==> src/rtl/arith_seq_if.sv <==
// Handshake and micro-op bundle between the order decoder, the arithmetic
// unit datapath and the arith_seq program sequencer.
interface arith_seq_if #(
    parameter int SHIFT_W = 3
) ();
    // order decoder / processing unit side
    logic               clear_a_from_pu;
    logic               start_from_op;
    logic [2:0]         op_from_op;
    logic [SHIFT_W-1:0] shift_len_from_io;
    // AU status levels
    logic               sign_a_from_au;
    logic               sign_b_from_au;
    logic               carry_out_from_au;
    logic               reg_c_lsb_from_au;
    logic               reg_b_msb_from_au;
    // handshake back to the order decoder
    logic               busy_to_op;
    logic               au_answer_to_op;
    logic               overflow_to_op;
    // AU control
    logic               result_sign_to_au;
    logic               do_not_a_to_au;
    logic               do_not_b_to_au;
    logic               do_clear_b_to_au;
    logic               do_sum_to_au;
    logic               do_and_to_au;
    logic               do_set_c_lsb_to_au;
    logic               do_left_shift_b_to_au;
    logic               do_left_shift_c_to_au;
    logic               do_right_shift_bc_to_au;
    logic               do_move_b_to_c_to_au;
    logic               do_move_c_to_b_to_au;

    // environment side: drives orders and AU status, observes the sequencer
    modport master (
        output clear_a_from_pu, start_from_op, op_from_op, shift_len_from_io,
        output sign_a_from_au, sign_b_from_au, carry_out_from_au,
        output reg_c_lsb_from_au, reg_b_msb_from_au,
        input  busy_to_op, au_answer_to_op, overflow_to_op, result_sign_to_au,
        input  do_not_a_to_au, do_not_b_to_au, do_clear_b_to_au, do_sum_to_au,
        input  do_and_to_au, do_set_c_lsb_to_au, do_left_shift_b_to_au,
        input  do_left_shift_c_to_au, do_right_shift_bc_to_au,
        input  do_move_b_to_c_to_au, do_move_c_to_b_to_au
    );

    // sequencer side
    modport slave (
        input  clear_a_from_pu, start_from_op, op_from_op, shift_len_from_io,
        input  sign_a_from_au, sign_b_from_au, carry_out_from_au,
        input  reg_c_lsb_from_au, reg_b_msb_from_au,
        output busy_to_op, au_answer_to_op, overflow_to_op, result_sign_to_au,
        output do_not_a_to_au, do_not_b_to_au, do_clear_b_to_au, do_sum_to_au,
        output do_and_to_au, do_set_c_lsb_to_au, do_left_shift_b_to_au,
        output do_left_shift_c_to_au, do_right_shift_bc_to_au,
        output do_move_b_to_c_to_au, do_move_c_to_b_to_au
    );
endinterface

==> src/rtl/arith_seq.sv <==
// Local program sequencer for the arithmetic unit. One one-hot FSM plus a
// shared iteration counter issues the AU micro-op pulses for add, sub, mul,
// div, and, and variable-length left shift, reports completion/overflow to
// the order decoder and keeps the sign of the last result.
module arith_seq #(
    parameter int WIDTH   = 30,
    parameter int SHIFT_W = 3
) (
    input logic        clk,
    input logic        resetn,
    arith_seq_if.slave bus
);
    localparam int CNT_W = $clog2(WIDTH + 1);
    localparam int CMP_W = (CNT_W > SHIFT_W) ? CNT_W : SHIFT_W;

    localparam logic [2:0] OP_ADD   = 3'd0;
    localparam logic [2:0] OP_SUB   = 3'd1;
    localparam logic [2:0] OP_MUL   = 3'd2;
    localparam logic [2:0] OP_DIV   = 3'd3;
    localparam logic [2:0] OP_AND   = 3'd4;
    localparam logic [2:0] OP_SHIFT = 3'd5;

    typedef enum logic [7:0] {
        S_IDLE   = 8'b0000_0001,
        S_PREP   = 8'b0000_0010,
        S_EXEC   = 8'b0000_0100,
        S_FIX    = 8'b0000_1000,
        S_LOOP_A = 8'b0001_0000,
        S_LOOP_B = 8'b0010_0000,
        S_WB     = 8'b0100_0000,
        S_ERR    = 8'b1000_0000
    } state_t;

    state_t             state_r;
    state_t             next_s;
    logic [CNT_W-1:0]   cnt_r;
    logic [2:0]         op_r;
    logic [SHIFT_W-1:0] shift_len_r;
    logic               sign_r;

    logic               cnt_clr_s;
    logic               cnt_inc_s;
    logic               sign_ld_s;
    logic               sign_val_s;
    logic               op_ld_s;
    logic               iter_last_s;
    logic               shift_last_s;

    // mul/div leave the loop on the last of WIDTH iterations; shift after shift_len
    assign iter_last_s  = (cnt_r == CNT_W'(WIDTH - 1));
    assign shift_last_s = (CMP_W'(cnt_r) == (CMP_W'(shift_len_r) - CMP_W'(1)));

    assign bus.busy_to_op        = (state_r != S_IDLE);
    assign bus.result_sign_to_au = sign_r;

    // next-state selection and combinational micro-op decode
    always_comb begin
        next_s                      = state_r;
        cnt_clr_s                   = 1'b0;
        cnt_inc_s                   = 1'b0;
        sign_ld_s                   = 1'b0;
        sign_val_s                  = sign_r;
        op_ld_s                     = 1'b0;
        bus.au_answer_to_op         = 1'b0;
        bus.overflow_to_op          = 1'b0;
        bus.do_not_a_to_au          = 1'b0;
        bus.do_not_b_to_au          = 1'b0;
        bus.do_clear_b_to_au        = 1'b0;
        bus.do_sum_to_au            = 1'b0;
        bus.do_and_to_au            = 1'b0;
        bus.do_set_c_lsb_to_au      = 1'b0;
        bus.do_left_shift_b_to_au   = 1'b0;
        bus.do_left_shift_c_to_au   = 1'b0;
        bus.do_right_shift_bc_to_au = 1'b0;
        bus.do_move_b_to_c_to_au    = 1'b0;
        bus.do_move_c_to_b_to_au    = 1'b0;

        if (bus.clear_a_from_pu) begin
            // abort: silence everything, drop to IDLE, keep the result sign
            next_s    = S_IDLE;
            cnt_clr_s = 1'b1;
        end else begin
            case (state_r)
                S_IDLE: begin
                    cnt_clr_s = 1'b1;
                    if (bus.start_from_op) begin
                        case (bus.op_from_op)
                            OP_ADD, OP_AND: begin
                                op_ld_s = 1'b1;
                                next_s  = S_EXEC;
                            end
                            OP_SUB, OP_MUL, OP_DIV: begin
                                op_ld_s = 1'b1;
                                next_s  = S_PREP;
                            end
                            OP_SHIFT: begin
                                op_ld_s = 1'b1;
                                if (bus.shift_len_from_io == {SHIFT_W{1'b0}}) begin
                                    next_s = S_WB;
                                end else begin
                                    next_s = S_LOOP_B;
                                end
                            end
                            default: begin
                                next_s = S_IDLE;
                            end
                        endcase
                    end else begin
                        next_s = S_IDLE;
                    end
                end
                S_PREP: begin
                    case (op_r)
                        OP_SUB: begin
                            bus.do_not_a_to_au = 1'b1;
                            next_s             = S_EXEC;
                        end
                        OP_MUL: begin
                            bus.do_clear_b_to_au = 1'b1;
                            sign_ld_s            = 1'b1;
                            sign_val_s           = bus.sign_a_from_au ^ bus.sign_b_from_au;
                            next_s               = S_LOOP_A;
                        end
                        OP_DIV: begin
                            bus.do_not_a_to_au = 1'b1;
                            sign_ld_s          = 1'b1;
                            sign_val_s         = bus.sign_a_from_au ^ bus.sign_b_from_au;
                            next_s             = S_EXEC;
                        end
                        default: begin
                            next_s = S_IDLE;
                        end
                    endcase
                end
                S_EXEC: begin
                    case (op_r)
                        OP_ADD: begin
                            if (bus.carry_out_from_au) begin
                                next_s = S_ERR;
                            end else begin
                                bus.do_sum_to_au = 1'b1;
                                next_s           = S_WB;
                            end
                        end
                        OP_SUB: begin
                            // no carry means the result went negative: recomplement in FIX
                            sign_ld_s  = 1'b1;
                            sign_val_s = bus.sign_b_from_au & ~bus.carry_out_from_au;
                            if (bus.carry_out_from_au) begin
                                bus.do_sum_to_au = 1'b1;
                                next_s           = S_WB;
                            end else begin
                                bus.do_not_a_to_au = 1'b1;
                                bus.do_not_b_to_au = 1'b1;
                                next_s             = S_FIX;
                            end
                        end
                        OP_DIV: begin
                            if (bus.carry_out_from_au) begin
                                next_s = S_ERR;
                            end else begin
                                next_s = S_LOOP_A;
                            end
                        end
                        OP_AND: begin
                            bus.do_and_to_au = 1'b1;
                            next_s           = S_WB;
                        end
                        default: begin
                            next_s = S_IDLE;
                        end
                    endcase
                end
                S_FIX: begin
                    bus.do_sum_to_au = 1'b1;
                    next_s           = S_WB;
                end
                S_LOOP_A: begin
                    case (op_r)
                        OP_MUL: begin
                            bus.do_sum_to_au = bus.reg_c_lsb_from_au;
                            next_s           = S_LOOP_B;
                        end
                        OP_DIV: begin
                            bus.do_left_shift_b_to_au = 1'b1;
                            bus.do_left_shift_c_to_au = 1'b1;
                            next_s                    = S_LOOP_B;
                        end
                        default: begin
                            next_s = S_IDLE;
                        end
                    endcase
                end
                S_LOOP_B: begin
                    cnt_inc_s = 1'b1;
                    case (op_r)
                        OP_MUL: begin
                            bus.do_right_shift_bc_to_au = 1'b1;
                            next_s = iter_last_s ? S_WB : S_LOOP_A;
                        end
                        OP_DIV: begin
                            bus.do_sum_to_au       = bus.carry_out_from_au ^ bus.reg_b_msb_from_au;
                            bus.do_set_c_lsb_to_au = bus.carry_out_from_au ^ bus.reg_b_msb_from_au;
                            next_s = iter_last_s ? S_WB : S_LOOP_A;
                        end
                        OP_SHIFT: begin
                            bus.do_left_shift_c_to_au = 1'b1;
                            next_s = shift_last_s ? S_WB : S_LOOP_B;
                        end
                        default: begin
                            next_s = S_IDLE;
                        end
                    endcase
                end
                S_WB: begin
                    bus.au_answer_to_op = 1'b1;
                    next_s              = S_IDLE;
                    case (op_r)
                        OP_ADD, OP_SUB, OP_MUL: begin
                            bus.do_move_b_to_c_to_au = 1'b1;
                        end
                        OP_DIV, OP_AND: begin
                            bus.do_move_c_to_b_to_au = 1'b1;
                        end
                        default: begin
                            bus.do_move_b_to_c_to_au = 1'b0;
                        end
                    endcase
                end
                S_ERR: begin
                    bus.au_answer_to_op = 1'b1;
                    bus.overflow_to_op  = 1'b1;
                    next_s              = S_IDLE;
                end
                default: begin
                    // corrupted one-hot vector: recover to IDLE
                    next_s = S_IDLE;
                end
            endcase
        end
    end

    // state register
    always_ff @(posedge clk or negedge resetn) begin
        if (!resetn) begin
            state_r <= S_IDLE;
        end else begin
            state_r <= next_s;
        end
    end

    // shared iteration counter
    always_ff @(posedge clk or negedge resetn) begin
        if (!resetn) begin
            cnt_r <= {CNT_W{1'b0}};
        end else if (cnt_clr_s) begin
            cnt_r <= {CNT_W{1'b0}};
        end else if (cnt_inc_s) begin
            cnt_r <= cnt_r + CNT_W'(1);
        end else begin
            cnt_r <= cnt_r;
        end
    end

    // order code and shift length captured at accepted start
    always_ff @(posedge clk or negedge resetn) begin
        if (!resetn) begin
            op_r        <= 3'd0;
            shift_len_r <= {SHIFT_W{1'b0}};
        end else if (op_ld_s) begin
            op_r        <= bus.op_from_op;
            shift_len_r <= bus.shift_len_from_io;
        end else begin
            op_r        <= op_r;
            shift_len_r <= shift_len_r;
        end
    end

    // latched result sign
    always_ff @(posedge clk or negedge resetn) begin
        if (!resetn) begin
            sign_r <= 1'b0;
        end else if (sign_ld_s) begin
            sign_r <= sign_val_s;
        end else begin
            sign_r <= sign_r;
        end
    end
endmodule

==> src/flat_wrapper.sv <==
// flat-port wrapper written by rule: the top's interface ports become plain ports
module arith_seq_flat 
#(
    parameter int WIDTH   = 30,
    parameter int SHIFT_W = 3
)
  (clk, resetn, bus_clear_a_from_pu, bus_start_from_op, bus_op_from_op, bus_shift_len_from_io, bus_sign_a_from_au, bus_sign_b_from_au, bus_carry_out_from_au, bus_reg_c_lsb_from_au, bus_reg_b_msb_from_au, bus_busy_to_op, bus_au_answer_to_op, bus_overflow_to_op, bus_result_sign_to_au, bus_do_not_a_to_au, bus_do_not_b_to_au, bus_do_clear_b_to_au, bus_do_sum_to_au, bus_do_and_to_au, bus_do_set_c_lsb_to_au, bus_do_left_shift_b_to_au, bus_do_left_shift_c_to_au, bus_do_right_shift_bc_to_au, bus_do_move_b_to_c_to_au, bus_do_move_c_to_b_to_au);
  arith_seq_if #(.SHIFT_W(SHIFT_W)) bus_i ();
  input logic clk;
  input logic resetn;
  input wire logic [$bits(bus_i.clear_a_from_pu)-1:0] bus_clear_a_from_pu;
  input wire logic [$bits(bus_i.start_from_op)-1:0] bus_start_from_op;
  input wire logic [$bits(bus_i.op_from_op)-1:0] bus_op_from_op;
  input wire logic [$bits(bus_i.shift_len_from_io)-1:0] bus_shift_len_from_io;
  input wire logic [$bits(bus_i.sign_a_from_au)-1:0] bus_sign_a_from_au;
  input wire logic [$bits(bus_i.sign_b_from_au)-1:0] bus_sign_b_from_au;
  input wire logic [$bits(bus_i.carry_out_from_au)-1:0] bus_carry_out_from_au;
  input wire logic [$bits(bus_i.reg_c_lsb_from_au)-1:0] bus_reg_c_lsb_from_au;
  input wire logic [$bits(bus_i.reg_b_msb_from_au)-1:0] bus_reg_b_msb_from_au;
  output wire logic [$bits(bus_i.busy_to_op)-1:0] bus_busy_to_op;
  output wire logic [$bits(bus_i.au_answer_to_op)-1:0] bus_au_answer_to_op;
  output wire logic [$bits(bus_i.overflow_to_op)-1:0] bus_overflow_to_op;
  output wire logic [$bits(bus_i.result_sign_to_au)-1:0] bus_result_sign_to_au;
  output wire logic [$bits(bus_i.do_not_a_to_au)-1:0] bus_do_not_a_to_au;
  output wire logic [$bits(bus_i.do_not_b_to_au)-1:0] bus_do_not_b_to_au;
  output wire logic [$bits(bus_i.do_clear_b_to_au)-1:0] bus_do_clear_b_to_au;
  output wire logic [$bits(bus_i.do_sum_to_au)-1:0] bus_do_sum_to_au;
  output wire logic [$bits(bus_i.do_and_to_au)-1:0] bus_do_and_to_au;
  output wire logic [$bits(bus_i.do_set_c_lsb_to_au)-1:0] bus_do_set_c_lsb_to_au;
  output wire logic [$bits(bus_i.do_left_shift_b_to_au)-1:0] bus_do_left_shift_b_to_au;
  output wire logic [$bits(bus_i.do_left_shift_c_to_au)-1:0] bus_do_left_shift_c_to_au;
  output wire logic [$bits(bus_i.do_right_shift_bc_to_au)-1:0] bus_do_right_shift_bc_to_au;
  output wire logic [$bits(bus_i.do_move_b_to_c_to_au)-1:0] bus_do_move_b_to_c_to_au;
  output wire logic [$bits(bus_i.do_move_c_to_b_to_au)-1:0] bus_do_move_c_to_b_to_au;
  assign bus_i.clear_a_from_pu = bus_clear_a_from_pu;
  assign bus_i.start_from_op = bus_start_from_op;
  assign bus_i.op_from_op = bus_op_from_op;
  assign bus_i.shift_len_from_io = bus_shift_len_from_io;
  assign bus_i.sign_a_from_au = bus_sign_a_from_au;
  assign bus_i.sign_b_from_au = bus_sign_b_from_au;
  assign bus_i.carry_out_from_au = bus_carry_out_from_au;
  assign bus_i.reg_c_lsb_from_au = bus_reg_c_lsb_from_au;
  assign bus_i.reg_b_msb_from_au = bus_reg_b_msb_from_au;
  assign bus_busy_to_op = bus_i.busy_to_op;
  assign bus_au_answer_to_op = bus_i.au_answer_to_op;
  assign bus_overflow_to_op = bus_i.overflow_to_op;
  assign bus_result_sign_to_au = bus_i.result_sign_to_au;
  assign bus_do_not_a_to_au = bus_i.do_not_a_to_au;
  assign bus_do_not_b_to_au = bus_i.do_not_b_to_au;
  assign bus_do_clear_b_to_au = bus_i.do_clear_b_to_au;
  assign bus_do_sum_to_au = bus_i.do_sum_to_au;
  assign bus_do_and_to_au = bus_i.do_and_to_au;
  assign bus_do_set_c_lsb_to_au = bus_i.do_set_c_lsb_to_au;
  assign bus_do_left_shift_b_to_au = bus_i.do_left_shift_b_to_au;
  assign bus_do_left_shift_c_to_au = bus_i.do_left_shift_c_to_au;
  assign bus_do_right_shift_bc_to_au = bus_i.do_right_shift_bc_to_au;
  assign bus_do_move_b_to_c_to_au = bus_i.do_move_b_to_c_to_au;
  assign bus_do_move_c_to_b_to_au = bus_i.do_move_c_to_b_to_au;
  arith_seq #(.WIDTH(WIDTH), .SHIFT_W(SHIFT_W)) u_core (.clk(clk), .resetn(resetn), .bus(bus_i));
endmodule
==> config.mk <==
export PLATFORM = ihp-sg13g2
export DESIGN_NAME = arith_seq_flat
export DESIGN_NICKNAME = d
export VERILOG_FILES = /design/src/rtl/arith_seq_if.sv /design/src/rtl/arith_seq.sv /design/src/flat_wrapper.sv
export SDC_FILE = /design/constraint.sdc
export NUM_CORES = 1
export LEC_CHECK = 0
export BUFFER_PORTS_ARGS = -buffer_cell sg13g2_buf_2
export CORE_MARGIN = 20
export CORE_UTILIZATION = 30
export DETAILED_ROUTE_END_ITERATION = 16
export PLACE_DENSITY_LB_ADDON = 0.3
export SYNTH_ARGS = -nofsm -noshare
export SYNTH_HDL_FRONTEND = slang
export SYNTH_SLANG_ARGS = --single-unit
==> constraint.sdc <==
create_clock -name clk -period 1.5 [get_ports clk]
set_clock_uncertainty 0.15 [all_clocks]
set_input_delay 0.45 -clock clk [delete_from_list [all_inputs] [get_ports clk]]
set_output_delay 0.45 -clock clk [all_outputs]
set_load 0.02 [all_outputs]
==> flow_metrics.env, run 1 <==
export IMPL_status="finished, violations left"
export IMPL_violations_in_the_final_reports="negative setup slack"
export IMPL_report_final_hold_viol_count=0
export IMPL_core_area_um2=8450
export IMPL_grtUsagemetal2_pct=13.2
export IMPL_syn2layout_area_growth_pct=41.2
export IMPL_power_density_nw_per_um2=396
export IMPL_post_synth_instance_area_um2=2630
export IMPL_placement_io_buffers=29
export IMPL_fin_total_pwr_uw=1470
export IMPL_path_max_fanout=4
export IMPL_cts_root_buffer="buf_4"
export IMPL_post_synth_most_frequent_cells="22 x nor2_1, 20 x dfrbpq_1, 14 x inv_1, 14 x nand4_1, 12 x o21ai_1"
export IMPL_routed_wl_mm=6.78
export IMPL_critical_path_required_ps=900
export IMPL_critical_path_reg2reg_endpoint="u_core.state_r[2]"
export IMPL_grt_start_max_net_pins=9
export IMPL_number_of_buffers_on_the_longest_clock_path=2
export IMPL_critPathCaptureType="output port"
export IMPL_synth_ff_type="dfrbpq_1"
export IMPL_wl_metal2_mm=3.57
export IMPL_holdCritPathClass="reg -> reg"
export IMPL_r2r_start="u_core.state_r[3]"
export IMPL_yosysTopAreaCellShare_pct=37.3
export IMPL_cts_buffer_count=5
export IMPL_worst_skew_pair_late_latency_ps=190
export IMPL_cts_sinks=20
export IMPL_layout_drive_gt1_share_pct=26.1
export IMPL_avgRoutedWirePerCell_um=24.2
export IMPL_worstHoldStart="u_core.bus.result_sign_to_au"
export IMPL_metal3_routed_wirelength_mm=2.96
export IMPL_clk_transition_reported_paths_ps=40
export IMPL_post_synth_inst_count=187
export IMPL_well_tap_count=0
export IMPL_fin_crit_sh_pct=121
export IMPL_mappedNetlistNets=202
export IMPL_fillCellCount=538
export IMPL_path_class="reg -> out"
export IMPL_placement_rows=24
export IMPL_remaining_drc_errors=0
export IMPL_worst_setup_path_startpoint="u_core.state_r[0]"
export IMPL_slowest_stage="and4_2"
export IMPL_fp_dieW_um=134
export IMPL_yosys_cell_count_top_type="nor2_1"
export IMPL_die_area_um2=17800
export IMPL_place_detailed_hpwl_mm=5.19
export IMPL_first_global_vias=1730
export IMPL_drt_iter0_markers=75
export IMPL_synth_largest_area_cell="dfrbpq_1"
export IMPL_drt_pass1_iter_count=4
export IMPL_setup_tns_ps=-3680
export IMPL_ys_seq_elements=20
export IMPL_post_route_worst_setup_slack_ps=-322
export IMPL_final_cell_area_um2=3710
export IMPL_num_nets_final=297
export IMPL_slew_of_the_pin_with_the_lowest_slew_margin_ps=210
export IMPL_grt_metal3_usage_pct=8.48
export IMPL_warning_count_from_the_yosys_run=1
export IMPL_fmaxAchievable_ghz=0.549
export IMPL_dp_cells=261
export IMPL_timing_max_transition_violations_final=0
export IMPL_metal4_usage_pct=0
export IMPL_detail_route_antenna_nets=0
export IMPL_post_synth_cell_area_avg_um2=14.0
export IMPL_fanout_violations=0
export IMPL_timing_final_setup_violations=14
export IMPL_maxcap_viol_count=0
export IMPL_initial_utilization_pct=31.1
export IMPL_relSlewSlack_pct=91.6
export IMPL_synth_yosys_seq_area_share_pct=37.3
export IMPL_grt_pass1_wl_mm=10.2
export IMPL_cpPeakStageDelay_ps=220
export IMPL_path_cells="nor2b_2, buf_8, and4_2, and4_2, or2_1, buf_2"
export IMPL_dr_total_vias=1639
export IMPL_power_leakage_uw=0.317
export IMPL_clock_tree_from_tritoncts="built"
export IMPL_max_vdd_ir_drop_mv=2.34
export IMPL_finalHoldWorstSlack_ps=178
export IMPL_rrSetupSlack_ps=40
export IMPL_layout_cells_non_filler=280
export IMPL_crit_top_cell="and4_2"
export IMPL_track_usage_pct=5.27
export IMPL_cts_hold_fix_buffers=0
export IMPL_ioPinCount=30
export IMPL_critPathLaunchType="flip-flop"
export IMPL_rsz0062_at_grt="yes"
export IMPL_dpl_cell_area_um2=3260
export IMPL_h_tree_depth=2
export IMPL_grt_overflow_total=0
export IMPL_synthTopCellsByArea="dfrbpq_1 37%, nor2_1 6.1%, nand4_1 5.8%"
export IMPL_grt_antenna_before_repair=0
export IMPL_grt_busiest_layer="Metal2"
export IMPL_gp_routability_congestion=0.513
export IMPL_count_of_inserted_antenna_diode_cells=0
export IMPL_metal4_length_um=226
export IMPL_synth_distinct_cells=32
export IMPL_r2r_worst_path_cells=8
export IMPL_die_y_um=134
export IMPL_period_needed_ps=1820
export IMPL_route_detailed_vias_per_inst=5.85
export IMPL_arrival_ps=1220
export IMPL_cp_endpoint="bus_do_sum_to_au"
[critical path, delay by kind of cell, from the launching register on]
family	cells	cell delay, ps
buf+inv	2	200
flops	1	180
simple gates	4	640
[how the worst min path moves through the flow]
stage / cells after the start / slack, ps / end
4_1_cts: 1 / 180 / u_core.bus.result_sign_to_au
5_1_grt: 1 / 210 / u_core.bus.result_sign_to_au
6_report: 1 / 180 / u_core.bus.result_sign_to_au
3_3_place_gp: 1 / 160 / u_core.bus.result_sign_to_au
3_5_place_dp: 1 / 170 / u_core.bus.result_sign_to_au
2_1_floorplan: 1 / 180 / u_core.shift_len_r[2]
[cell usage in the layout (no fill, tap or decap), drive strengths merged]
master	n
nand2	10
o21ai	12
nand4	14
nor4	3
a221oi	3
a21o	3
xor2	6
nand3	8
dfrbpq	20
xnor2	4
or2	4
a21oi	8
nand2b	4
or3	2
buf	99
nor2	23
and2	7
nand3b	1
and4	5
nor3	8
or4	2
inv	15
nor2b	8
and3	3
a22oi	2
mux2	6
[per-stage QoR]
stage / utilization (%) / worst slack, ps
final: 43.9 / -322
after global routing: 43.9 / -394
after CTS: 42.6 / -344
after detailed placement: 38.6 / -260
after global placement: 38.6 / -225
after floorplan: - / -198
[registers in the layout, indices dropped and copies added, names as in the netlist]
name                          count
u_core.op_r                       3
u_core.shift_len_r                3
u_core.cnt_r                      5
u_core.bus.result_sign_to_au      1
u_core.state_r                    8
[final cells by class]
class                      instances  area, um^2  area share (%)
multi-input combinational        146        1570            42.3
timing repair buffer              94         991            26.7
sequential                        20         982            26.5
inverter                          15        94.3            2.55
clock buffer                       5        72.6            1.96
[where the power goes]
| part | internal (uW) | switching (uW) |
|---|---|---|
| Combinational | 195 | 202 |
| Clock | 122 | 116 |
| Sequential | 790 | 42.5 |
| Total | 1110 | 361 |
[metal layers]
metal / vias up / share of wire (%)
Metal1: 868 / -
Metal2: 734 / 53
Metal3: 35 / 44
Metal4: 2 / 3.3
Metal5: - / 0.18
[cells by family (layout without fill, tap and decap cells)]
family / after synthesis / count (layout) / synth area share [%]
AO/OA/AOI/OAI: 28 / 28 / 10.8
XOR/XNOR: 10 / 10 / 5.53
buffers and inverters: 21 / 114 / 4.98
flip-flops: 20 / 20 / 37.3
multiplexers: 6 / 6 / 4.15
AND/OR/NAND/NOR: 102 / 102 / 37.2
[timing repair]
action / in CTS / in global routing
pin swaps: 15 / 5
setup buffers: 40 / 5
resized for setup: 21 / 13
setup endpoints to repair: 14 / 28
No activity file was read; power rests on OpenSTA's default activity.
==> inputs of run 2 (changes only) <==
--- a/constraint.sdc
+++ b/constraint.sdc
@@ -4,2 +4,2 @@
 set_output_delay 0.45 -clock clk [all_outputs]
-set_load 0.02 [all_outputs]
+set_load 0.1 [all_outputs]
==> run 2 against run 1 <==
  * The run still ends with negative setup slack unresolved
  * Combinational power increased by 8.3%
  * Largest cell class unchanged
  * Sequential share of layout area down 3.1 points
  * Routed wire length is 5.4% higher
  * Via count is 6.4% higher
  * Global-route usage grew 0.54 points
  * Setup slack got worse by 25 ps
  * Sequential cell count is the same
  * Utilization rose by 6.3 points
==> flow_metrics.env, run 2 (synthesis gave the netlist of run 1 again) <==
export IMPL_dp_cells=268
export IMPL_place_ws_ps=-264
export IMPL_critPathCaptureType="output port"
export IMPL_wl_metal2_mm=3.65
export IMPL_die_y_um=134
export IMPL_clock_tree_from_tritoncts="built"
export IMPL_layout_cells_non_filler=292
export IMPL_fmaxAchievable_ghz=0.542
export IMPL_h_tree_depth=2
export IMPL_grt_start_max_net_pins=9
export IMPL_well_tap_count=0
export IMPL_syn2layout_area_growth_pct=61.5
export IMPL_path_max_fanout=3
export IMPL_cts_buffer_count=5
export IMPL_place_detailed_hpwl_mm=5.41
export IMPL_power_density_nw_per_um2=361
export IMPL_path_class="reg -> out"
export IMPL_placement_rows=24
export IMPL_dr_total_vias=1744
export IMPL_fanout_violations=0
export IMPL_critPathLaunchType="flip-flop"
export IMPL_fin_crit_sh_pct=123
export IMPL_fp_dieW_um=134
export IMPL_clk_transition_reported_paths_ps=50
export IMPL_cts_sinks=20
export IMPL_num_nets_final=307
export IMPL_placement_io_buffers=29
export IMPL_count_of_inserted_antenna_diode_cells=0
export IMPL_gp_routability_congestion=0.515
export IMPL_drt_pass1_iter_count=4
export IMPL_metal3_routed_wirelength_mm=3.21
export IMPL_grt_pass1_wl_mm=11.3
export IMPL_arrival_ps=1250
export IMPL_final_cell_area_um2=4240
export IMPL_grt_overflow_total=0
export IMPL_number_of_buffers_on_the_longest_clock_path=2
export IMPL_critical_path_required_ps=900
export IMPL_rsz0062_at_grt="yes"
export IMPL_grt_antenna_before_repair=0
export IMPL_max_vdd_ir_drop_mv=4.71
export IMPL_layout_commonest_cell="buf_1"
export IMPL_power_leakage_uw=0.303
export IMPL_reg_top3="u_core.state_r x8, u_core.cnt_r x5"
export IMPL_metal4_length_um=282
export IMPL_period_needed_ps=1850
export IMPL_first_global_vias=1803
export IMPL_route_detailed_vias_per_inst=5.97
export IMPL_timing_max_transition_violations_final=0
export IMPL_remaining_drc_errors=0
export IMPL_initial_utilization_pct=31.1
export IMPL_drt_iter0_markers=59
export IMPL_core_area_um2=8450
export IMPL_report_final_hold_viol_count=0
export IMPL_avgRoutedWirePerCell_um=24.5
export IMPL_cts_hold_fix_buffers=0
export IMPL_post_route_worst_setup_slack_ps=-346
export IMPL_cts_root_buffer="buf_4"
export IMPL_fin_total_pwr_uw=1530
export IMPL_worst_skew_pair_late_latency_ps=190
export IMPL_track_usage_pct=5.81
export IMPL_top_register="u_core.state_r"
export IMPL_setup_tns_ps=-3710
export IMPL_holdCritPathClass="reg -> reg"
export IMPL_dpl_cell_area_um2=3870
export IMPL_die_area_um2=17800
export IMPL_status="finished, violations left"
export IMPL_largest_register_ffs=8
export IMPL_ioPinCount=30
export IMPL_layout_cells_most_common_list="53 x buf_1, 33 x buf_2, 15 x nor2_1"
export IMPL_timing_final_setup_violations=14
export IMPL_routed_wl_mm=7.14
export IMPL_slew_of_the_pin_with_the_lowest_slew_margin_ps=215
export IMPL_detail_route_antenna_nets=0
export IMPL_relSlewSlack_pct=91.4
export IMPL_maxcap_viol_count=0
export IMPL_violations_in_the_final_reports="negative setup slack"
export IMPL_layout_drive_gt1_share_pct=34.2
run 2: power breakdown:
group	total (uW)	internal, uW	switching [uW]
combinational	431	194	238
clock	265	138	127
sequential	836	793	43.6
total	1530	1120	408
run 2: critical path: stages (launching register included):
cell and delay [ps]:
dfrbpq_2 200, buf_2 80, nor4_2 140, buf_1 110
nand4_1 80, buf_2 110, nand3b_1 180, inv_4 60
buf_16 90
run 2: worst paths after layout:
kind                                         startpoint                      endpoint  slack [ps]  cells past startpoint
max                                   u_core.state_r[3]          bus_do_clear_b_to_au        -350                      8
min                        u_core.bus.result_sign_to_au  u_core.bus.result_sign_to_au         170                      1
max reg2reg                           u_core.state_r[6]               u_core.cnt_r[4]          10                      9
min reg2reg                u_core.bus.result_sign_to_au  u_core.bus.result_sign_to_au         170                      1
max in group asynchronous                        resetn         u_core.shift_len_r[1]         610                      3
min in group asynchronous                        resetn               u_core.cnt_r[2]         310                      1
run 2: layer usage:
metal	global-route usage, %	part of all wire [%]	vias to the layer above
Metal4	0	3.9	0
Metal1	-	-	890
Metal5	0	0	-
Metal3	8.94	45	52
Metal2	15.1	51	802
run 2: repair_timing:
action	CTS	global route
setup endpoints to repair	14	24
gates resized for setup	22	21
setup buffers	25	8
pin swaps	19	14
run 2: area by class of cell:
cell class	instances	area [um^2]
inverter	15	111
timing repair buffer	104	1430
multi-input combinational	146	1620
clock buffer	7	87.1
fill	495	4210
sequential	20	992
run 2: through the flow:
stage / hold WS [ps] / util [%]
finish: 170 / 50.2
global route: 192 / 50.2
CTS: 177 / 49.7
detailed placement: 162 / 45.8
global placement: 162 / 45.8
floorplan: 180 / -
